==> config.mk <==
export PLATFORM = asap7
export DESIGN_NAME = core_if_id
export DESIGN_NICKNAME = d
export VERILOG_FILES = /design/src/rtl/core_if_id.sv
export SDC_FILE = /design/constraint.sdc
export NUM_CORES = 1
export LEC_CHECK = 0
export ABC_AREA = 1
export BUFFER_PORTS_ARGS = -buffer_cell BUFx2_ASAP7_75t_R
export CAP_MARGIN = 20
export CORE_MARGIN = 1
export CORE_UTILIZATION = 45
export CORNER = TC
export DETAILED_ROUTE_END_ITERATION = 10
export PLACE_DENSITY = 0.74
export SETUP_SLACK_MARGIN = 40.0
export SLEW_MARGIN = 5
export SYNTH_ARGS = -nofsm -noshare
export SYNTH_HDL_FRONTEND = slang
export SYNTH_SLANG_ARGS = --single-unit
export TNS_END_PERCENT = 10
==> constraint.sdc <==
# times in ps, capacitances in fF
create_clock -name clk -period 605 [get_ports clk]
set_input_delay 30.25 -clock clk [delete_from_list [all_inputs] [get_ports clk]]
set_output_delay 30.25 -clock clk [all_outputs]
set_load 1 [all_outputs]
==> src/rtl/core_if_id.sv <==
// IF->ID pipeline register as a small elastic FIFO: holds fetched {inst, addr}
// pairs while decode stalls, drops everything on redirect, and shows a NOP bubble when empty.
module core_if_id #(
  parameter int                    INST_WIDTH = 32,
  parameter int                    ADDR_WIDTH = 32,
  parameter logic [INST_WIDTH-1:0] NOP_INST   = 32'h00000013,
  parameter int                    DEPTH      = 2
) (
  input  logic                       clk,
  input  logic                       rst,
  input  logic                       if_valid_in,
  output logic                       if_ready_out,
  input  logic [INST_WIDTH-1:0]      inst_in,
  input  logic [ADDR_WIDTH-1:0]      inst_addr_in,
  input  logic                       flush_in,
  input  logic                       id_ready_in,
  output logic                       inst_valid_out,
  output logic [INST_WIDTH-1:0]      inst_out,
  output logic [ADDR_WIDTH-1:0]      inst_addr_out,
  output logic [$clog2(DEPTH):0]     count_out
);

  localparam int PTR_W = $clog2(DEPTH);
  localparam int CNT_W = PTR_W + 1;
  localparam logic [CNT_W-1:0] FULL_CNT = CNT_W'(DEPTH);

  logic [PTR_W-1:0]      wr_ptr_q, wr_ptr_d;
  logic [PTR_W-1:0]      rd_ptr_q, rd_ptr_d;
  logic [CNT_W-1:0]      count_q, count_d;
  logic [INST_WIDTH-1:0] inst_mem_q [DEPTH];
  logic [INST_WIDTH-1:0] inst_mem_d [DEPTH];
  logic [ADDR_WIDTH-1:0] addr_mem_q [DEPTH];
  logic [ADDR_WIDTH-1:0] addr_mem_d [DEPTH];
  logic                  push;
  logic                  pop;

  // Handshake: a beat transfers on a side only in a cycle where both valid and
  // ready are high at the rising edge; ready never depends on the other side's
  // valid/ready, so there is no combinational path from id_ready_in to if_ready_out.
  assign if_ready_out   = (count_q != FULL_CNT);
  assign inst_valid_out = (count_q != '0);
  assign inst_out       = inst_valid_out ? inst_mem_q[rd_ptr_q] : NOP_INST;
  assign inst_addr_out  = inst_valid_out ? addr_mem_q[rd_ptr_q] : '0;
  assign count_out      = count_q;

  always_comb begin
    push       = if_valid_in & if_ready_out & ~flush_in;
    pop        = inst_valid_out & id_ready_in & ~flush_in;
    wr_ptr_d   = wr_ptr_q;
    rd_ptr_d   = rd_ptr_q;
    count_d    = count_q;
    inst_mem_d = inst_mem_q;
    addr_mem_d = addr_mem_q;
    if (flush_in) begin
      // Redirect: every held entry and any incoming fetch is stale.
      wr_ptr_d = '0;
      rd_ptr_d = '0;
      count_d  = '0;
    end else begin
      if (push) begin
        inst_mem_d[wr_ptr_q] = inst_in;
        addr_mem_d[wr_ptr_q] = inst_addr_in;
        wr_ptr_d             = wr_ptr_q + PTR_W'(1);
      end
      if (pop) begin
        rd_ptr_d = rd_ptr_q + PTR_W'(1);
      end
      case ({push, pop})
        2'b10:   count_d = count_q + CNT_W'(1);
        2'b01:   count_d = count_q - CNT_W'(1);
        default: count_d = count_q;
      endcase
    end
  end

  always_ff @(posedge clk) begin
    if (rst) begin
      wr_ptr_q <= '0;
      rd_ptr_q <= '0;
      count_q  <= '0;
    end else begin
      wr_ptr_q <= wr_ptr_d;
      rd_ptr_q <= rd_ptr_d;
      count_q  <= count_d;
    end
  end

  // Storage needs no reset: it is only ever read while count_q says it is valid.
  always_ff @(posedge clk) begin
    inst_mem_q <= inst_mem_d;
    addr_mem_q <= addr_mem_d;
  end

endmodule

# After elaboration in Yosys (flattened, before gate mapping)
# Cells that the tools add are included.
[totals]
register_bits = 132
input_bits = 69
wordCells = 42
[op_classes]
n_addsub = 4
n_lt_le_gt_ge = 3
n_eq_ne = 3
mux = 13
n_bitwise = 7
n_reduce_logical = 5
[ops]
columns = ["operator", "n"]
rows = [
  ["two-way mux 32 bit", 9],
  ["bitwise mux 64 bit", 2],
  ["demux 32 bit (select 1 bit)", 1],
  ["bitwise AND 1 bit", 4],
  [">= comparator 2 bit (second input constant)", 2],
  ["NOT 1 -> 2 bit", 2],
  ["one-hot mux 2 bit (2 select lines)", 1],
  ["nonzero test 2 bit", 2],
  ["adder 1 bit (second input constant)", 2],
  ["adder 2 x 1 -> 2 bit (second input constant)", 1],
  ["equality test 2 x 1 -> 1 bit (second input constant)", 1],
  ["equality test 2 bit (second input constant)", 1],
  ["less-than comparator 2 x 1 -> 1 bit (second input constant)", 1],
  ["inequality test 2 bit (second input constant)", 1],
  ["AND reduction 2 bit", 1],
  ["OR reduction 2 bit", 1],
  ["subtractor 2 x 1 -> 2 bit (second input constant)", 1],
  ["logical AND 1 bit", 1],
  ["NOT 1 bit", 1],
]

# Logic depth before layout (Yosys ltp)
[logic_depth]
ltp_word = 6
mapped_depth = 8
ltp_nobuf = 6

# Worst setup path before layout
# No wires, ideal clock.
[synth_timing]
path_kind = "register -> output"
from = "register count_q[1] (netlist: count_out[1])"
to = "output inst_out[31]"
arrival_ps = 217.2
t_required_ps = 574.8
path_slack_ps = 357.6
stages_incl_launch_ff = 7
n_path_buf = 2
path_cell_list = "DFFHQNx1 > NAND2x2 > INVx1 > BUFx3 > BUFx3 > AO21x1 > AOI21x1"
[synth_via]
elab_chain_len = 2
[synth_rtl]
columns = ["item", "line", "source"]
rows = [
  ["start, declared", "29", "logic [CNT_W-1:0] count_q, count_d;"],
  ["start signal, assigned", "84", "count_q <= count_d;"],
  ["nonzero test 2 bit", "41", "assign inst_valid_out = (count_q != '0);"],
  ["via inst_valid_out", "17", "output logic inst_valid_out,"],
  ["two-way mux 32 bit", "42", "assign inst_out = inst_valid_out ? inst_mem_q[rd_ptr_q] : NOP_INST;"],
  ["end, declared", "18", "output logic [INST_WIDTH-1:0] inst_out,"],
]
# The timed path passes the listed nets, and every way through them passes these cells.

# Final worst setup path
[layout_timing]
from = "register count_q[1] (netlist: count_out[1])"
to = "output inst_out[20]"
[layout_via]
elab_chain_len = 2
[layout_rtl]
columns = ["item", "line"]
rows = [
  ["nonzero test 2 bit", "41"],
  ["two-way mux 32 bit", "42"],
]
# No other way between the ends.

==> run summary <==
Endpoint, Worst Hold = rd_ptr_q$_SDFFE_PP0P_
yosys warns = 1
Synth Net Count = 674
TritonCTS buffer count = 17
Synth Cell Area = 90.7 µm²
pin count of the biggest net entering global routing = 75
fraction of layout cells with a size suffix above 1 = 43.4%
count leader, synth = DFFHQNx1_ASAP7_75t_R
number of iterations in the first detailed-routing pass = 2
Std-Cell Core Area = 199 µm²
starting DRC count in detailed routing = 105
routing usage on M4 = 3.30%
ys async rst share = 0%
post-synthesis to final-layout area growth = 26.7%
Die X = 16.2 µm
area share of the leading cell type in the synthesized netlist = 42.4%
Sequential Area = 38.5 µm²
overall global routing resource usage = 8.42%
Setup Total Neg Slack = 0 ps
post-placement setup slack = 248 ps
Setup violations, final = 0
final hold vios = 0
via count of the first global-routing pass = 6376
routed wire length = 1.73 mm
least setup slack across all paths after layout = 170 ps
routed length per instance = 1.79 µm
cell depth of the worst min-delay path = 4
crit path DAT = 405 ps
initial cell density of the core = 45.7%
Synth Area per Inst = 0.150 µm²
first-pass GRT wire length = 2.88 mm
via/cell ratio = 6.45
post-synthesis register bit count = 132
synthesized instance count = 605
outcome = completed
DRC violation count after routing = 0
Max Transition Viols Final = 0
beginning of the critical path = count_out[1]$_SDFFE_PP0P_
overall die height = 16.2 µm
overall via count from detail_route = 6232
most utilized layer in the global route result = M3
CP endpoint kind = primary output
TritonCTS clock tree = built
total number of nets in the final design = 918
top area cells in the synthesized netlist = DFFHQNx1_ASAP7_75t_R, OAI21x1_ASAP7_75t_R, NAND2x2_ASAP7_75t_R
later-pin clock latency in the skew report = 83 ps
slew at the pin closest to its max-slew limit = 293 ps
die outline area = 262 µm²
count of port buffers added during placement = 136
Tmin final = 435 ps
data required time at the worst endpoint = 575 ps
endpoint of the worst register-to-register path = inst_mem_q[27]$_DFFE_PP_
unrepaired setup endpoints after global routing = no
Max Clk Rate = 2.30 GHz
largest driver fanout on the critical path = 65
launch instance of the worst register-to-register path = count_out[1]$_SDFFE_PP0P_
Inst Count DP = 801
area taken by multi-input logic gates = 45.8 µm²
final non-filler cell total = 966
standard-cell row count = 52
clk sink count = 132
maximum buffer depth of the clock tree = 2
post-synthesis sequential area ratio = 42.4%
critical path class = flip-flop to primary output
count of distinct cell types in the synthesized netlist = 20
Root Driver = BUFx4_ASAP7_75t_R
fin crit share = 71.9%
min-delay src = flush_in
Global Route M2 Usage = 17.3%
cell accounting for the most synthesized area = DFFHQNx1_ASAP7_75t_R
Post-synth top flop = DFFHQNx1_ASAP7_75t_R
number of nets with antenna violations after routing = 0
commonest cells in the netlist = DFFHQNx1_ASAP7_75t_R, OAI21x1_ASAP7_75t_R, NAND2x1_ASAP7_75t_R, AOI21x1_ASAP7_75t_R, AO21x1_ASAP7_75t_R
Power Dens Cells = 7110 nW/µm²
Worst R2R Setup Slack = 185 ps
H-Tree Level Count = 4
worst vdd rail ir drop = 2990 µV
tightest slew margin relative to the limit = 8.53%
clock-pin slew on the worst setup and hold paths = 15 ps
overall overflow remaining after global route = 0
number of antenna repair diodes = 0
cell count of the worst reg-to-reg path = 7
number of ports placed on the die boundary = 137
launching element type of the critical path = flip-flop
Static Leak = 105 nW
post-detail-place hpwl = 1.18 mm
cts repair resizes = 0
Fin Clk Skew = 4.86 ps
Maximum Capacitance Violations = 0
final weighted congestion in routability-driven placement = 0.531
M3 track demand over resource = 17.6%
filler cell count in the final layout = 906
path class of the lowest-slack min-delay path = input port to flip-flop
[metrics by stage]
step	total power [mW]	hold WS (ps)	util, %	instance area (µm²)
after global routing	0.839	0.132	57.8	115
after detailed placement	0.490	50.9	49.6	98.6
final	0.817	4.08	57.8	115
after floorplan	0.464	34.8	-	90.7
after CTS	0.821	1.24	57.8	115
after global placement	0.485	50.2	49.6	98.6
[how the worst max path moves through the flow]
stage,to,slack (ps),cells after the start
floorplan,inst_out[31],358,6
global placement,inst_mem_q[49]$_DFFE_PP_,255,6
detailed placement,inst_mem_q[21]$_DFFE_PP_,248,7
CTS,inst_addr_out[2],174,5
global route,inst_out[25],155,5
finish,inst_out[20],170,5
[power breakdown]
part	internal (mW)	total (mW)	switching [mW]
registers	0.348	0.393	0.0452
logic	0.0540	0.102	0.0484
clock network	0.206	0.322	0.116
[per-layer routing]
metal,up-vias,part of all wire [%],wire (µm)
M3,290,51,889
M1,2519,-,-
M5,0,3.9,68
M6,0,0,0
M4,79,8.3,144
M7,-,0,0
M2,3344,36,627
[critical path, stage by stage, from the launching register on]
cell,delay [ps]
DFFHQNx1_ASAP7_75t_R,84
NAND2x2_ASAP7_75t_R,35
INVx2_ASAP7_75t_R,92
AO21x1_ASAP7_75t_R,51
AOI21x1_ASAP7_75t_R,16
BUFx2_ASAP7_75t_R,26
[layout make-up]
type / count / area share, %
Multi-Input combinational cell: 416 / 39.8
Sequential cell: 132 / 33.5
Timing Repair Buffer: 275 / 17.9
Clock buffer: 24 / 4.91
Tap cell: 104 / 2.64
Clock inverter: 8 / 0.876
Inverter: 7 / 0.355
[cell usage in the layout (no fill, tap or decap)]
cell,instances
AOI21x1_ASAP7_75t_R,63
BUFx10_ASAP7_75t_R,19
BUFx4f_ASAP7_75t_R,1
DFFHQNx1_ASAP7_75t_R,131
OAI21x1_ASAP7_75t_R,131
AND2x2_ASAP7_75t_R,1
NAND2x2_ASAP7_75t_R,59
BUFx2_ASAP7_75t_R,269
INVx1_ASAP7_75t_R,4
INVx5_ASAP7_75t_R,3
OA21x2_ASAP7_75t_R,1
AND3x4_ASAP7_75t_R,1
BUFx4_ASAP7_75t_R,1
NAND2x1_ASAP7_75t_R,78
BUFx6f_ASAP7_75t_R,5
NOR2x1_ASAP7_75t_R,15
CKINVDCx5p33_ASAP7_75t_R,1
BUFx24_ASAP7_75t_R,4
INVx3_ASAP7_75t_R,2
DFFHQNx3_ASAP7_75t_R,1
AO21x1_ASAP7_75t_R,62
NOR2x2_ASAP7_75t_R,1
OR3x1_ASAP7_75t_R,3
NAND3x1_ASAP7_75t_R,1
INVx2_ASAP7_75t_R,2
INVx6_ASAP7_75t_R,3
[flip-flops by register name, indices dropped and copies added (netlist names)]
name	count
rd_ptr_q	1
inst_mem_q	64
addr_mem_q	64
count_out	2
wr_ptr_q	1
[cells by family (layout without fill, tap and decap cells)]
logic type	Yosys count	after routing	synth area share [%]
buffers and inverters	57	314	7.11
AO/OA/AOI/OAI	257	257	31.0
flip-flops	132	132	42.4
AND/OR/NAND/NOR	159	159	19.4
[repair_timing]
action / 4_1_cts / 5_1_grt
endpoints found under the hold margin: 132 / 0
setup buffers: 0 / 0
hold buffers: 133 / 0
endpoints found under the setup margin: 0 / 0
Power figures use the tool's default switching activity.
